This design was run with a modified .lib file in place of the original IHP SG13G2 PDK's. Gate delays, capacitances and power were changed (see the excerpt below), so these are not the results of the original IHP SG13G2. The PDK's .lef, .gds and wire RC files are unchanged.

**src/rtl/clk_stabilizer_gf.sv**
```systemverilog
// clk_stabilizer_gf: glitch-free break-before-make 2:1 clock switch.
// All control runs on stable_clk; prog_clk is only ever gated, never clocks a flop.
module clk_stabilizer_gf #(
   parameter int SYNC_STAGES = 2,
   parameter int DEAD_CYCLES = 2
) (
   input  logic stable_clk,
   input  logic resetn,
   input  logic clk_select,
   input  logic prog_clk,
   output logic out_clk
);

   localparam int CW = (DEAD_CYCLES > 1) ? $clog2(DEAD_CYCLES) : 1;
   localparam logic [CW-1:0] CNT_LAST = CW'(DEAD_CYCLES - 1);

   typedef enum logic [1:0] {
      ST_STABLE,
      ST_PROG,
      ST_DRAIN
   } state_e;

   state_e                 state_q, state_d;
   logic [SYNC_STAGES-1:0] sync_q, sync_d;
   logic [CW-1:0]          cnt_q, cnt_d;
   logic                   en_s_q, en_s_d;
   logic                   en_p_q, en_p_d;
   logic                   tgt_q, tgt_d;
   logic                   sel_s;
   logic                   en_s_lat;
   logic                   en_p_lat;

   assign sel_s = sync_q[SYNC_STAGES-1];

   always_comb begin
      sync_d = {sync_q[SYNC_STAGES-2:0], clk_select};
   end

   always_comb begin
      state_d = state_q;
      cnt_d   = cnt_q;
      en_s_d  = en_s_q;
      en_p_d  = en_p_q;
      tgt_d   = tgt_q;
      unique case (state_q)
         ST_STABLE: begin
            en_s_d = 1'b1;
            en_p_d = 1'b0;
            if (sel_s != tgt_q) begin
               state_d = ST_DRAIN;
               en_s_d  = 1'b0;
               cnt_d   = '0;
            end
         end
         ST_PROG: begin
            en_s_d = 1'b0;
            en_p_d = 1'b1;
            if (sel_s != tgt_q) begin
               state_d = ST_DRAIN;
               en_p_d  = 1'b0;
               cnt_d   = '0;
            end
         end
         ST_DRAIN: begin
            en_s_d = 1'b0;
            en_p_d = 1'b0;
            // Source is chosen only now, so a request that reverted mid-drain
            // lands back on the original clock without touching the other one.
            if (cnt_q == CNT_LAST) begin
               tgt_d   = sel_s;
               cnt_d   = '0;
               state_d = sel_s ? ST_PROG : ST_STABLE;
               en_s_d  = ~sel_s;
               en_p_d  = sel_s;
            end else begin
               cnt_d = cnt_q + 1'b1;
            end
         end
         default: begin
            state_d = ST_DRAIN;
            en_s_d  = 1'b0;
            en_p_d  = 1'b0;
            cnt_d   = '0;
         end
      endcase
   end

   always_ff @(posedge stable_clk) begin
      if (!resetn) begin
         state_q <= ST_DRAIN;
         sync_q  <= '0;
         cnt_q   <= '0;
         en_s_q  <= 1'b0;
         en_p_q  <= 1'b0;
         tgt_q   <= 1'b0;
      end else begin
         state_q <= state_d;
         sync_q  <= sync_d;
         cnt_q   <= cnt_d;
         en_s_q  <= en_s_d;
         en_p_q  <= en_p_d;
         tgt_q   <= tgt_d;
      end
   end

   // ICG-style gates: each enable may only move while its own clock is low.
   always_latch begin
      if (!stable_clk) en_s_lat <= en_s_q;
   end

   always_latch begin
      if (!prog_clk) en_p_lat <= en_p_q;
   end

   assign out_clk = (stable_clk & en_s_lat) | (prog_clk & en_p_lat);

   a_one_hot_en: assert property (
      @(posedge stable_clk) !(en_s_q && en_p_q)
   );

endmodule

```
**config.mk**
```make
export PLATFORM = ihp-sg13g2
export DESIGN_NAME = clk_stabilizer_gf
export DESIGN_NICKNAME = d
export VERILOG_FILES = /design/src/rtl/clk_stabilizer_gf.sv
export SDC_FILE = /design/constraint.sdc
export NUM_CORES = 1
export LEC_CHECK = 0
export BUFFER_PORTS_ARGS = -buffer_cell sg13g2_buf_4
export CORE_AREA = 18 18 81 84
export DETAILED_ROUTE_END_ITERATION = 10
export DIE_AREA = 0 0 99 102
export GPL_TIMING_DRIVEN = 0
export LIB_FILES = /design/modified/sg13g2_stdcell_typ_1p20V_25C.lib
export PLACE_DENSITY = 0.31
export SYNTH_ARGS = -nofsm -noshare
export SYNTH_HDL_FRONTEND = slang
export SYNTH_SLANG_ARGS = --single-unit
```
**constraint.sdc**
```tcl
create_clock -name stable_clk -period 0.8 [get_ports stable_clk]
set_input_delay 0.12 -clock stable_clk [delete_from_list [all_inputs] [get_ports stable_clk]]
set_output_delay 0.12 -clock stable_clk [all_outputs]
set_load 0.02 [all_outputs]
```
**ihp-sg13g2_excerpts/config.mk**
```make
# Excerpt of ihp-sg13g2/config.mk
# A value set with ?= is a default, which the design's own settings replace.
export DONT_USE_CELLS += \
sg13g2_lgcp_1 \
sg13g2_sighold \
sg13g2_slgcp_1 \
sg13g2_dfrbp_2
export CORE_MARGIN ?= 17.5
export PLACE_DENSITY ?= 0.65
export MIN_ROUTING_LAYER    ?= Metal2
export MAX_ROUTING_LAYER    ?= Metal5
```
**ihp-sg13g2_excerpts/tech.lef**
```lef
# Excerpt of ihp-sg13g2/lef/sg13g2_tech.lef
LAYER Metal2
  TYPE ROUTING ;
  DIRECTION VERTICAL ;
  PITCH 0.48 ;
  WIDTH 0.20 ;
END Metal2
LAYER Metal3
  TYPE ROUTING ;
  DIRECTION HORIZONTAL ;
  PITCH 0.42 ;
  WIDTH 0.20 ;
END Metal3
LAYER Metal4
  TYPE ROUTING ;
  DIRECTION VERTICAL ;
  PITCH 0.48 ;
  WIDTH 0.20 ;
END Metal4
LAYER Metal5
  TYPE ROUTING ;
  DIRECTION HORIZONTAL ;
  PITCH 0.42 ;
  WIDTH 0.20 ;
END Metal5
# Excerpt of ihp-sg13g2/lef/sg13g2_stdcell.lef
SITE CoreSite
  CLASS CORE ;
  SIZE 0.48 BY 3.78 ;
END CoreSite
```
**ihp-sg13g2_excerpts/setRC.tcl**
```tcl
# Excerpt of ihp-sg13g2/setRC.tcl
# kohm/um and pF/um, for estimates until the routed wires are extracted.
set_layer_rc -layer Metal2 -resistance 2.53519E-03 -capacitance 1.69121E-04
set_layer_rc -layer Metal3 -resistance 1.54329E-03 -capacitance 1.82832E-04
set_layer_rc -layer Metal4 -resistance 6.31424E-04 -capacitance 1.66454E-04
set_layer_rc -layer Metal5 -resistance 6.84051E-04 -capacitance 8.57431E-05
set_wire_rc -signal -resistance 2.07259E-03 -capacitance 1.73072E-04
set_wire_rc -clock -resistance 2.48603E-03 -capacitance 1.44812E-04
```
**ihp-sg13g2_excerpts/modified/cells.lib**
```liberty
/* modified .lib: these are not the original PDK's values */
/* Excerpt of the modified library that the flow read. Cells: for some kinds of gate, the type with
   the most instances after synthesis of the first run. The tables are samples, cut to their first
   index points. Other cells, attributes and tables are omitted. */
/* /design/modified/sg13g2_stdcell_typ_1p20V_25C.lib (modified) */
library (sg13g2_stdcell_typ_1p20V_25C) {
  delay_model : table_lookup;
  capacitive_load_unit (1,pf);
  leakage_power_unit : "1pW";
  time_unit : "1ns";
  voltage_unit : "1V";
  nom_voltage : 1.2;
  power_lut_template (POWER_7x7ds1) {
    variable_1 : input_transition_time;
    variable_2 : total_output_net_capacitance;
  }
  lu_table_template (TIMING_DELAY_7x7ds1) {
    variable_1 : input_net_transition;
    variable_2 : total_output_net_capacitance;
  }
  power_lut_template (passive_POWER_7x1ds1) {
    variable_1 : input_transition_time;
  }
  cell (sg13g2_a22oi_1) {
    area : 10.8486;
    cell_leakage_power : 101.371;
    pin (Y) {
      direction : "output";
      function : "!((A1*A2)+(B1*B2))";
      timing () {
        related_pin : "A1";
        timing_sense : negative_unate;
        timing_type : combinational;
        cell_rise (TIMING_DELAY_7x7ds1) {
          index_1 ("0.0186, 0.0966");
          index_2 ("0.001, 0.0234");
          values ( \
            "0.0367712, 0.126174", \
            "0.055779, 0.148822" \
          );
        }
      }
    }
    pin (A1) {
      direction : "input";
      capacitance : 0.00217253;
    }
    pin (A2) {
      direction : "input";
      capacitance : 0.00216698;
    }
    pin (B1) {
      direction : "input";
      capacitance : 0.00212651;
    }
    pin (B2) {
      direction : "input";
      capacitance : 0.00211077;
    }
  }
  cell (sg13g2_and2_1) {
    area : 9.072;
    cell_leakage_power : 187.15;
    pin (X) {
      direction : "output";
      function : "(A*B)";
      timing () {
        related_pin : "A";
        timing_sense : positive_unate;
        timing_type : combinational;
        cell_rise (TIMING_DELAY_7x7ds1) {
          index_1 ("0.0186, 0.0966, 0.174");
          index_2 ("0.001, 0.0234");
          values ( \
            "0.0364636, 0.0742951", \
            "0.054168, 0.0925348", \
            "0.065786, 0.104607" \
          );
        }
      }
      internal_power () {
        related_pin : "B";
        rise_power (POWER_7x7ds1) {
          index_1 ("0.0186, 0.0966");
          index_2 ("0.001, 0.0234");
          values ( \
            "0.00882037, 0.00927466", \
            "0.00854209, 0.00894876" \
          );
        }
      }
    }
    pin (A) {
      direction : "input";
      capacitance : 0.0020849;
    }
    pin (B) {
      direction : "input";
      capacitance : 0.00207962;
    }
  }
  cell (sg13g2_dfrbpq_1) {
    area : 48.9888;
    cell_leakage_power : 444.149;
    pin (Q) {
      direction : "output";
      function : "IQ";
      timing () {
        related_pin : "CLK";
        timing_sense : non_unate;
        timing_type : rising_edge;
        cell_rise (TIMING_DELAY_7x7ds1) {
          index_1 ("0.0186, 0.0966, 0.174");
          index_2 ("0.001, 0.0234");
          values ( \
            "0.161001, 0.228203", \
            "0.199699, 0.267493", \
            "0.226139, 0.293807" \
          );
        }
      }
    }
    pin (CLK) {
      direction : "input";
      capacitance : 0.00243732;
      internal_power () {
        rise_power (passive_POWER_7x1ds1) {
          index_1 ("0.0186, 0.0966, 0.174");
          values ( \
            "0.00938978, 0.00906142, 0.00908386" \
          );
        }
      }
    }
    pin (D) {
      direction : "input";
      capacitance : 0.00124927;
    }
    pin (RESET_B) {
      direction : "input";
      capacitance : 0.00447626;
    }
    ff (IQ,IQN) {
      clear : "RESET_B'";
      clocked_on : "CLK";
      next_state : "D";
    }
  }
  cell (sg13g2_dllrq_1) {
    area : 29.0304;
    cell_leakage_power : 377.31;
    pin (Q) {
      direction : "output";
      function : "IQ";
      timing () {
        related_pin : "D";
        timing_sense : positive_unate;
        timing_type : combinational;
        cell_rise (TIMING_DELAY_7x7ds1) {
          index_1 ("0.0186, 0.0966");
          index_2 ("0.001, 0.0234, 0.039");
          values ( \
            "0.143272, 0.198204, 0.231844", \
            "0.168931, 0.223824, 0.257473" \
          );
        }
      }
    }
    pin (D) {
      direction : "input";
      capacitance : 0.00150853;
    }
    pin (GATE_N) {
      direction : "input";
      capacitance : 0.00160665;
      internal_power () {
        rise_power (passive_POWER_7x1ds1) {
          index_1 ("0.0186, 0.0966, 0.174");
          values ( \
            "0.0143547, 0.0139776, 0.013984" \
          );
        }
      }
    }
    pin (RESET_B) {
      direction : "input";
      capacitance : 0.00220882;
    }
    latch (IQ,IQN) {
      clear : "RESET_B'";
      data_in : "D";
      enable : "GATE_N'";
    }
  }
  cell (sg13g2_inv_1) {
    area : 5.4432;
    cell_leakage_power : 90.0946;
    pin (Y) {
      direction : "output";
      function : "!(A)";
      timing () {
        related_pin : "A";
        timing_sense : negative_unate;
        timing_type : combinational;
        cell_rise (TIMING_DELAY_7x7ds1) {
          index_1 ("0.0186, 0.0966");
          index_2 ("0.001, 0.0234");
          values ( \
            "0.0197421, 0.081501", \
            "0.0382401, 0.122284" \
          );
        }
      }
    }
    pin (A) {
      direction : "input";
      capacitance : 0.00203589;
    }
  }
  cell (sg13g2_nand2_1) {
    area : 7.2576;
    cell_leakage_power : 79.6207;
    pin (Y) {
      direction : "output";
      function : "!(A*B)";
      timing () {
        related_pin : "A";
        timing_sense : negative_unate;
        timing_type : combinational;
        cell_rise (TIMING_DELAY_7x7ds1) {
          index_1 ("0.0186, 0.0966");
          index_2 ("0.001, 0.0234");
          values ( \
            "0.0220365, 0.0842545", \
            "0.0423944, 0.125628" \
          );
        }
      }
    }
    pin (A) {
      direction : "input";
      capacitance : 0.00196243;
    }
    pin (B) {
      direction : "input";
      capacitance : 0.00202512;
    }
  }
  cell (sg13g2_nor2b_1) {
    area : 9.072;
    cell_leakage_power : 91.1806;
    pin (Y) {
      direction : "output";
      function : "!(A+!B_N)";
      timing () {
        related_pin : "A";
        timing_sense : negative_unate;
        timing_type : combinational;
        cell_rise (TIMING_DELAY_7x7ds1) {
          index_1 ("0.0186, 0.0966, 0.174");
          index_2 ("0.001, 0.0234");
          values ( \
            "0.0226061, 0.107576", \
            "0.0372826, 0.13015", \
            "0.0451944, 0.151553" \
          );
        }
      }
    }
    pin (A) {
      direction : "input";
      capacitance : 0.0026896;
    }
    pin (B_N) {
      direction : "input";
      capacitance : 0.00208466;
    }
  }
  cell (sg13g2_o21ai_1) {
    area : 9.072;
    cell_leakage_power : 155.767;
    pin (Y) {
      direction : "output";
      function : "!((A1+A2)*B1)";
      timing () {
        related_pin : "A1";
        timing_sense : negative_unate;
        timing_type : combinational;
        cell_rise (TIMING_DELAY_7x7ds1) {
          index_1 ("0.0186, 0.0966");
          index_2 ("0.001, 0.0234");
          values ( \
            "0.0374312, 0.125231", \
            "0.053395, 0.143378" \
          );
        }
      }
    }
    pin (A1) {
      direction : "input";
      capacitance : 0.00232637;
    }
    pin (A2) {
      direction : "input";
      capacitance : 0.00230501;
    }
    pin (B1) {
      direction : "input";
      capacitance : 0.00221464;
    }
  }
  cell (sg13g2_tiehi) {
    area : 7.2576;
    cell_leakage_power : 49.9368;
    pin (L_HI) {
      direction : "output";
      function : "1";
    }
  }
  cell (sg13g2_xnor2_1) {
    area : 14.5152;
    cell_leakage_power : 253.197;
    pin (Y) {
      direction : "output";
      function : "!(A^B)";
      timing () {
        related_pin : "A";
        timing_sense : non_unate;
        timing_type : combinational;
        cell_rise (TIMING_DELAY_7x7ds1) {
          index_1 ("0.0186, 0.0966");
          index_2 ("0.001, 0.0234, 0.039");
          values ( \
            "0.0538521, 0.184551, 0.273584", \
            "0.0811184, 0.216397, 0.30579" \
          );
        }
      }
    }
    pin (A) {
      direction : "input";
      capacitance : 0.00371038;
    }
    pin (B) {
      direction : "input";
      capacitance : 0.00335828;
    }
  }
}
```
Results with the modified .lib:
# The excerpt's cells in the synthesized netlist of the first run
# synth_cells_by_type
cell	n	area_um2
dfrbpq_1	8	391.9
and2_1	5	45.4
inv_1	4	21.8
nand2_1	3	21.8
dllrq_1	2	58.1
a22oi_1	2	21.7
o21ai_1	2	18.1
xnor2_1	1	14.5
nor2b_1	1	9.1
tiehi	1	7.3
types not in the excerpt (5)	6	58.1
total	35	667.6

Results with the modified .lib:
==> results.cfg, run 1 <==
[outcome]
run_status = complete, but fails checks
violations = negative setup slack

[power_and_ir_drop]
tot_pwr_uw = 953
leakage_uw = 0.173
irDropWorstVdd_v = 0.00247
power-per-cell-area_nw_per_um2 = 1110

[logic_synthesis]
synthMostInstantiatedCell = sg13g2_dfrbpq_1
synth_ff_type = sg13g2_dfrbpq_1
synth.area.top_cells = sg13g2_dfrbpq_1, sg13g2_dllrq_1, sg13g2_and2_1
synth_comb_area_leader = simple AND/OR/NAND/NOR gates
ys_ff_latch = 10
synth-xor-area-share_pct = 2.17
synth_compound_gate_area_share_pct = 7.33
synth-simple-area-share_pct = 18.8
synthCells = 35
area_fraction_of_the_dominant_cell_type_after_synthesis_pct = 58.7
netlist_area_sq_um = 668
synth.lib_cells_used.distinct = 15
muxShareOfSynthArea_pct = 0
yosysWarningCount = 1
synth_top_area_cell = sg13g2_dfrbpq_1
synthesis.area_per_instance_sq_um = 19.1
netlist_top_cells_count = sg13g2_dfrbpq_1, sg13g2_and2_1, sg13g2_inv_1

[setup_path]
worst_ep_arrival_time_ns = 0.88
minimum_setup_slack_among_reg_to_reg_paths_ns = 0.14
timing.critical_path.to_type = output port
regToRegEndpoint = en_p_q$_SDFF_PN0_
cp_data_required_time_ns = 0.68
timing.critical_path.fanout_max = 1
reg2regPathDepth = 3
crit-reg2reg-launch = sync_q[1]$_SDFF_PN0_
criticalPathCategory = latch -> out
crit_path_start = en_s_lat$_DLATCH_N_
crit_path_end = out_clk
timing.critical_path.from_type = latch

[sta]
unconstrained_endpoints = 1
worst_pin_slew_ns = 0.132
rsz0062_at_grt = true
final_hold_viol_count = 0
max_clock_skew_ns = 0.00252
layout_setup_ws_ns = -0.203
fanout_violations = 0
slew_headroom_pct = 94.7
setup_tns_ns = -0.203
finalMaxSlewViolations = 0
setup_violations = 1
number_of_register_pins_that_no_clock_reaches = 1

[floorplanning]
floorplan.die.width_um = 99
placeableCoreArea_sq_um = 4010
tapCellCount = 0
floorplan.die.height_um = 102
start_util_pct = 16.7
design.die.area_sq_um = 10100
std_cell_rows = 17
ios = 5

[place]
place.detailed.hpwl_um = 701
placed_area_sq_um = 791
numPlacedInstances = 48
gp_congestion = 0.458
port_buffers = 4

[clock_tree]
cts_tree = built
worst_skew_late_latency_ns = 0.17
post_cts_hold_buffer_count = 0
post_cts_repair_timing_setup_buffer_count = 0
cts.clk_slew.worst_paths_ns = 0.04

[global_route]
grt_first_pass_wirelength_mm = 1.52
antenna_violations_before_repair = 0
globalRoute.totalOverflow = 0
grt_start_max_net_pins = 8
first_global_vias = 262
grt_usage_pct = 1.60

[layout]
layout-drive-gt1-share_pct = 20.0
post-route-util_pct = 21.5
final-instance-count-excl-fill = 55
stdcell_area_sq_um = 862
design.final.nets = 60
layout-area-overhead-vs-synth_pct = 29.1
num_antenna_cells = 0

[run]
maxCapViolations = 0

[drt]
vias_per_cell = 4.55
number_of_drc_markers_after_the_initial_detailed_route_iteration = 26
metal3_length_um = 442
drt_pre_antenna_iters = 3
route.antenna.remaining_nets = 0
via_count = 250
drt-wirelength-per-cell_um = 17.0
metal2_length_um = 494
drc = 0
postRouteWirelength_um = 936
metal4WireLength_um = 0

[hold_path]
hold_path.class = in -> reg
-- routing by layer --
metal	share of wire, %	vias up	GRT usage [%]
Metal3	47	0	2.64
Metal1	-	154	-
Metal5	0	-	0
Metal2	53	96	3.86
Metal4	0	0	0
-- layout make-up --
class                           instances  area [sq um]
Fill cell                             292          3150
Sequential cell                        10           450
Multi-Input combinational cell         20           189
Clock buffer                            7          78.0
Tie cell                               10          72.6
Timing Repair Buffer                    3          43.5
Inverter                                3          16.3
Clock inverter                          2          12.7
-- report_power, final --
| group | internal (uW) | switching, uW | total (uW) |
|---|---|---|---|
| combinational | 30.3 | 24.6 | 54.9 |
| clock | 202 | 129 | 332 |
| sequential | 557 | 9.40 | 566 |
| total | 789 | 163 | 953 |
-- worst min path at each step --
stage | startpoint | endpoint | slack, ns | cells after the start
2_1_floorplan | resetn | state_q[1]$_SDFFE_PN1P_ | 0.17 | 1
4_1_cts | clk_select | sync_q[0]$_SDFF_PN0_ | 0.05 | 2
6_report | clk_select | sync_q[0]$_SDFF_PN0_ | 0.06 | 2
5_1_grt | clk_select | sync_q[0]$_SDFF_PN0_ | 0.04 | 2
3_5_place_dp | en_s_q$_SDFF_PN0_ | en_s_lat$_DLATCH_N_ | 0.21 | 0
3_3_place_gp | en_s_q$_SDFF_PN0_ | en_s_lat$_DLATCH_N_ | 0.21 | 0
-- metrics by stage --
step	hold WS, ns	worst slack [ns]
after CTS	0.0512	-0.215
after detailed placement	0.209	-0.0215
final	0.0589	-0.203
after global routing	0.0443	-0.241
after floorplan	0.171	0.0110
after global placement	0.212	-0.0240
-- layout by cell type, fill, tap and decap left out, types with 3 or more instances in the layout --
| cell type | instances |
|---|---|
| sg13g2_and2_1 | 5 |
| sg13g2_buf_2 | 6 |
| sg13g2_buf_4 | 3 |
| sg13g2_dfrbpq_1 | 8 |
| sg13g2_inv_1 | 4 |
| sg13g2_nand2_1 | 3 |
| sg13g2_tiehi | 10 |
-- registers in the layout, indices dropped and copies added, names as in the netlist --
signal    flops
en_s_q        1
cnt_q         1
en_p_q        1
tgt_q         1
state_q       2
en_s_lat      1
sync_q        2
en_p_lat      1
-- timing repair --
action | in CTS | in global routing
pin swaps | 1 | 0
endpoints found under the setup margin | 1 | 1
gates resized for setup | 2 | 0
-- worst max-delay path, stage by stage (launching register included) --
cell and delay (ns):
sg13g2_dllrq_1 0.17, sg13g2_a22oi_1 0.05, sg13g2_inv_2 0.03, sg13g2_buf_8 0.06
-- cell families (layout without fill, tap and decap cells) --
logic type	Yosys count	after routing
and+or+nand+nor	14	14
DFF	8	8
AOI/OAI and AO/OA	5	5
buffers and inverters	4	15
latches	2	2
other	1	10
xor gates and xnor gates	1	1
Power figures use the tool's default switching activity.
==> run 2: changes to the inputs <==
PLACE_DENSITY = 0.3   (was 0.31)
Results with the modified .lib:
==> results.cfg, run 2 (synthesized netlist as in run 1, its figures left out) <==
[outcome]
run_status = complete, but fails checks
violations = negative setup slack

[drt]
postRouteWirelength_um = 965
metal2_length_um = 511
vias_per_cell = 4.87
drt-wirelength-per-cell_um = 17.5
route.antenna.remaining_nets = 0
number_of_drc_markers_after_the_initial_detailed_route_iteration = 22
metal4WireLength_um = 0
metal3_length_um = 454
drc = 0
drt_pre_antenna_iters = 2
via_count = 268

[sta]
worst_pin_slew_ns = 0.149
whs_ns = 0.0593
setup_violations = 1
unconstrained_endpoints = 1
rsz0062_at_grt = true
slew_headroom_pct = 94.1
max_clock_skew_ns = 0.00664
number_of_register_pins_that_no_clock_reaches = 1
final_hold_viol_count = 0
fanout_violations = 0
finalMaxSlewViolations = 0
layout_setup_ws_ns = -0.209
setup_tns_ns = -0.209

[setup_path]
timing.critical_path.to_type = output port
timing.critical_path.fanout_max = 1
criticalPathCategory = latch -> out
cp_data_required_time_ns = 0.68
worst_ep_arrival_time_ns = 0.89
timing.critical_path.from_type = latch
minimum_setup_slack_among_reg_to_reg_paths_ns = 0.13

[power_and_ir_drop]
power-per-cell-area_nw_per_um2 = 1110
leakage_uw = 0.172
irDropWorstVdd_v = 0.00354
tot_pwr_uw = 954

[floorplanning]
tapCellCount = 0
floorplan.die.height_um = 102
placeableCoreArea_sq_um = 4010
floorplan.die.width_um = 99
start_util_pct = 16.7
ios = 5
design.die.area_sq_um = 10100
std_cell_rows = 17

[run]
maxCapViolations = 0

[clock_tree]
cts.clk_slew.worst_paths_ns = 0.04
post_cts_hold_buffer_count = 0
cts_tree = built
worst_skew_late_latency_ns = 0.17

[layout]
design.final.nets = 60
post-route-util_pct = 21.5
mostFrequentLayoutCells = sg13g2_tiehi, sg13g2_dfrbpq_1, sg13g2_buf_2
layout-area-overhead-vs-synth_pct = 29.1
biggestRegsByFlops = state_q: 2 flops, sync_q: 2 flops
layout-drive-gt1-share_pct = 20.0
commonest_non_fill_non_tap_cell_in_the_layout = sg13g2_tiehi
num_antenna_cells = 0

[place]
post-place-ws_ns = -0.0207
place.detailed.hpwl_um = 738
gp_congestion = 0.454
port_buffers = 4

[global_route]
first_global_vias = 270
grt_first_pass_wirelength_mm = 1.63
grt_usage_pct = 1.67
antenna_violations_before_repair = 0
globalRoute.totalOverflow = 0
grt_start_max_net_pins = 8

[hold_path]
hold_path.class = in -> reg
## run 2: cell counts in the layout (fill, tap and decap cells not counted)
No cell type changed its count.
## run 2: through the flow
step                cell area (sq um)  cells
finish                            862     55
global placement                  791     48
detailed placement                791     48
global route                      862     55
floorplan                         733     44
CTS                               862     55
## run 2: report_power, final
group | total (uW) | switching (uW) | internal [uW]
Clock | 332 | 129 | 202
Combinational | 56.4 | 26.1 | 30.3
Sequential | 566 | 9.70 | 556
Total | 954 | 165 | 789
## run 2: final cells by class
| cell class | instances | area (sq um) |
|---|---|---|
| clock inverter | 2 | 12.7 |
| clock buffer | 7 | 78.0 |
| sequential | 10 | 450 |
| multi-input combinational | 20 | 189 |
| tie | 10 | 72.6 |
| inverter | 3 | 16.3 |
| timing repair buffer | 3 | 43.5 |
| fill | 299 | 3150 |
## run 2: final timing paths
check / startpoint / endpoint / depth (start not counted)
worst max register to register: sync_q[1]$_SDFF_PN0_ / en_p_q$_SDFF_PN0_ / 3
worst max-delay path: en_s_lat$_DLATCH_N_ / out_clk / 3
worst min-delay path: clk_select / sync_q[0]$_SDFF_PN0_ / 2
worst min register to register: en_s_q$_SDFF_PN0_ / en_s_lat$_DLATCH_N_ / 0
## run 2: critical path, stage by stage, from the launching register on
cell,delay (ns)
sg13g2_dllrq_1,0.17
sg13g2_a22oi_1,0.05
sg13g2_inv_2,0.03
sg13g2_buf_8,0.06
## run 2: layer usage
metal | share of wire [%] | global-route usage (%)
Metal5 | 0 | 0
Metal3 | 47 | 2.71
Metal2 | 53 | 4.09
Metal4 | 0 | 0
## run 2: timing repair
action,in CTS,in global routing
setup buffers,0,0
endpoints found under the setup margin,1,1
gates resized for setup,2,0
pin swaps,1,0
==> run 3: changes to the inputs <==
ABC_AREA = 1   (was not set)
PLACE_DENSITY = 0.31   (was 0.3)
Results with the modified .lib:
==> results.cfg, run 3 <==
[global_route]
grt_start_max_net_pins = 8
globalRoute.totalOverflow = 0
antenna_violations_before_repair = 0
first_global_vias = 287
grt_usage_pct = 1.84
grt_first_pass_wirelength_mm = 1.74

[clock_tree]
post_cts_repair_timing_setup_buffer_count = 0
cts.clk_slew.worst_paths_ns = 0.05
worst_skew_late_latency_ns = 0.17
post_cts_hold_buffer_count = 0
cts_tree = built

[sta]
slew_headroom_pct = 96.9
final_hold_viol_count = 0
number_of_register_pins_that_no_clock_reaches = 1
finalMaxSlewViolations = 0
max_clock_skew_ns = 0.00646
whs_ns = 0.0523
worst_pin_slew_ns = 0.0782
fanout_violations = 0
unconstrained_endpoints = 1
layout_setup_ws_ns = -0.220
setup_violations = 2
rsz0062_at_grt = true

[place]
post-place-ws_ns = -0.0332
gp_congestion = 0.462
place.detailed.hpwl_um = 696
port_buffers = 4

[logic_synthesis]
synthesis.area_per_instance_sq_um = 17.9
synthMostInstantiatedCell = sg13g2_nor2_1
synth_ff_type = sg13g2_dfrbpq_1
netlist_top_cells_count = sg13g2_nor2_1, sg13g2_dfrbpq_1, sg13g2_and2_1, sg13g2_nor2b_1
netlist_area_sq_um = 735
ys_ff_latch = 10
synth.lib_cells_used.distinct = 15
yosysWarningCount = 1
synthCells = 41
synth_top_area_cell = sg13g2_dfrbpq_1
synth.area.top_cells = sg13g2_dfrbpq_1, sg13g2_nor2_1, sg13g2_dllrq_1
area_fraction_of_the_dominant_cell_type_after_synthesis_pct = 53.3

[layout]
layout-area-overhead-vs-synth_pct = 27.4
mostFrequentLayoutCells = sg13g2_tiehi, sg13g2_nor2_1, sg13g2_dfrbpq_1
commonest_non_fill_non_tap_cell_in_the_layout = sg13g2_tiehi
layout-drive-gt1-share_pct = 29.5
design.final.nets = 66
biggestRegsByFlops = state_q: 2 flops, sync_q: 2 flops
num_antenna_cells = 0

[drt]
drc = 0
route.antenna.remaining_nets = 0
via_count = 267
drt_pre_antenna_iters = 3
vias_per_cell = 4.38
drt-wirelength-per-cell_um = 16.3
number_of_drc_markers_after_the_initial_detailed_route_iteration = 22
postRouteWirelength_um = 995

[power_and_ir_drop]
p_seq_share_pct = 55.4
internal_power_uw = 857
clockPowerShare_pct = 37.0
p_sw_uw = 187
p_comb_share_pct = 7.6
power.switching_fraction_pct = 17.9
power-per-cell-area_nw_per_um2 = 1120
irDropWorstVdd_v = 0.00278
tot_pwr_uw = 1040
leakage_uw = 0.167

[setup_path]
critical_path_cell_by_cell = and2_1 -> a21o_1 -> buf_8
timing.critical_path.fanout_max = 1
worst_ep_arrival_time_ns = 0.90
timing.critical_path.from_type = latch
timing.critical_path.to_type = output port
reg2regPathDepth = 0
critical_path.max_stage_delay_ns = 0.17
slowest_cell_on_the_critical_path = sg13g2_dllrq_1
timing.critical_path.depth = 3
cp_data_required_time_ns = 0.68
criticalPathCategory = latch -> out
cp.buffers_inverters = 1
timing.critical_path.max_delay_family = latches

[run]
maxCapViolations = 0

[floorplanning]
placeableCoreArea_sq_um = 4010
tapCellCount = 0
ios = 5
floorplan.die.width_um = 99
start_util_pct = 18.3
std_cell_rows = 17
design.die.area_sq_um = 10100
floorplan.die.height_um = 102

[hold_path]
hold_path.class = in -> reg
min_delay_path_depth = 2

[outcome]
run_status = complete, but fails checks
violations = negative setup slack
-- run 3: changes by cell type after synthesis, moves of 2 or more --
cell            before  now
sg13g2_a22oi_1       2    0
sg13g2_inv_4         0    2
sg13g2_nor2b_1       1    4
sg13g2_nor2_1        0    9
sg13g2_nand4_1       2    0
sg13g2_inv_1         4    2
sg13g2_nor3_2        0    2
sg13g2_nand2_1       3    0
-- run 3: worst paths after layout --
| path | from | end | slack [ns] |
|---|---|---|---|
| worst max-delay path | en_s_lat$_DLATCH_N_ | out_clk | -0.22 |
| worst min register to register | en_s_q$_SDFF_PN0_ | en_s_lat$_DLATCH_N_ | 0.22 |
| worst max register to register | en_s_q$_SDFF_PN0_ | en_s_lat$_DLATCH_N_ | 0.23 |
| worst min-delay path | clk_select | sync_q[0]$_SDFF_PN0_ | 0.05 |
-- run 3: layer usage --
layer   wire (um)  track usage (%)  vias up
Metal1          -                -      165
Metal5          0                0        -
Metal2        496             3.71      102
Metal4          0                0        0
Metal3        499             3.60        0
-- run 3: metrics by stage --
stage / cell area (sq um) / TNS, ns / util, % / cells
after floorplan: 800 / 0 / - / 50
after detailed placement: 858 / -0.0332 / 21.4 / 54
after global routing: 936 / -0.260 / 23.3 / 61
after global placement: 858 / -0.0331 / 21.4 / 54
after CTS: 936 / -0.225 / 23.3 / 61
final: 936 / -0.220 / 23.3 / 61
-- run 3: power groups by stage --
stage               registers (uW)  logic [uW]  clock network, uW
CTS                            579        81.2                400
global route                   581        94.9                434
global placement               585        83.3               30.6
finish                         578        79.2                386
floorplan                      582        58.4               17.0
detailed placement             585        80.5               30.6
-- run 3: cell type report --
cell class	instances	area, sq um
clock buffers	8	92.5
fillers	297	3070
inverters	4	32.7
multi-input cells	26	245
flip-flops and latches	10	450
tie cells	10	72.6
repair buffers	3	43.5
-- run 3: cell families (layout without fill, tap and decap cells) --
kind of cell / Yosys count / count (layout) / share of synthesized area (%)
AO/OA/AOI/OAI: 4 / 4 / 5.43
flip-flops: 8 / 8 / 53.3
other: 1 / 10 / 0.988
latches: 2 / 2 / 7.90
buffers and inverters: 4 / 15 / 4.44
AND/OR/NAND/NOR: 22 / 22 / 27.9
-- run 3: what timing repair did --
action	4_1_cts	5_1_grt
gates resized for setup	1	0
setup endpoints to repair	2	2
pin swaps	1	0
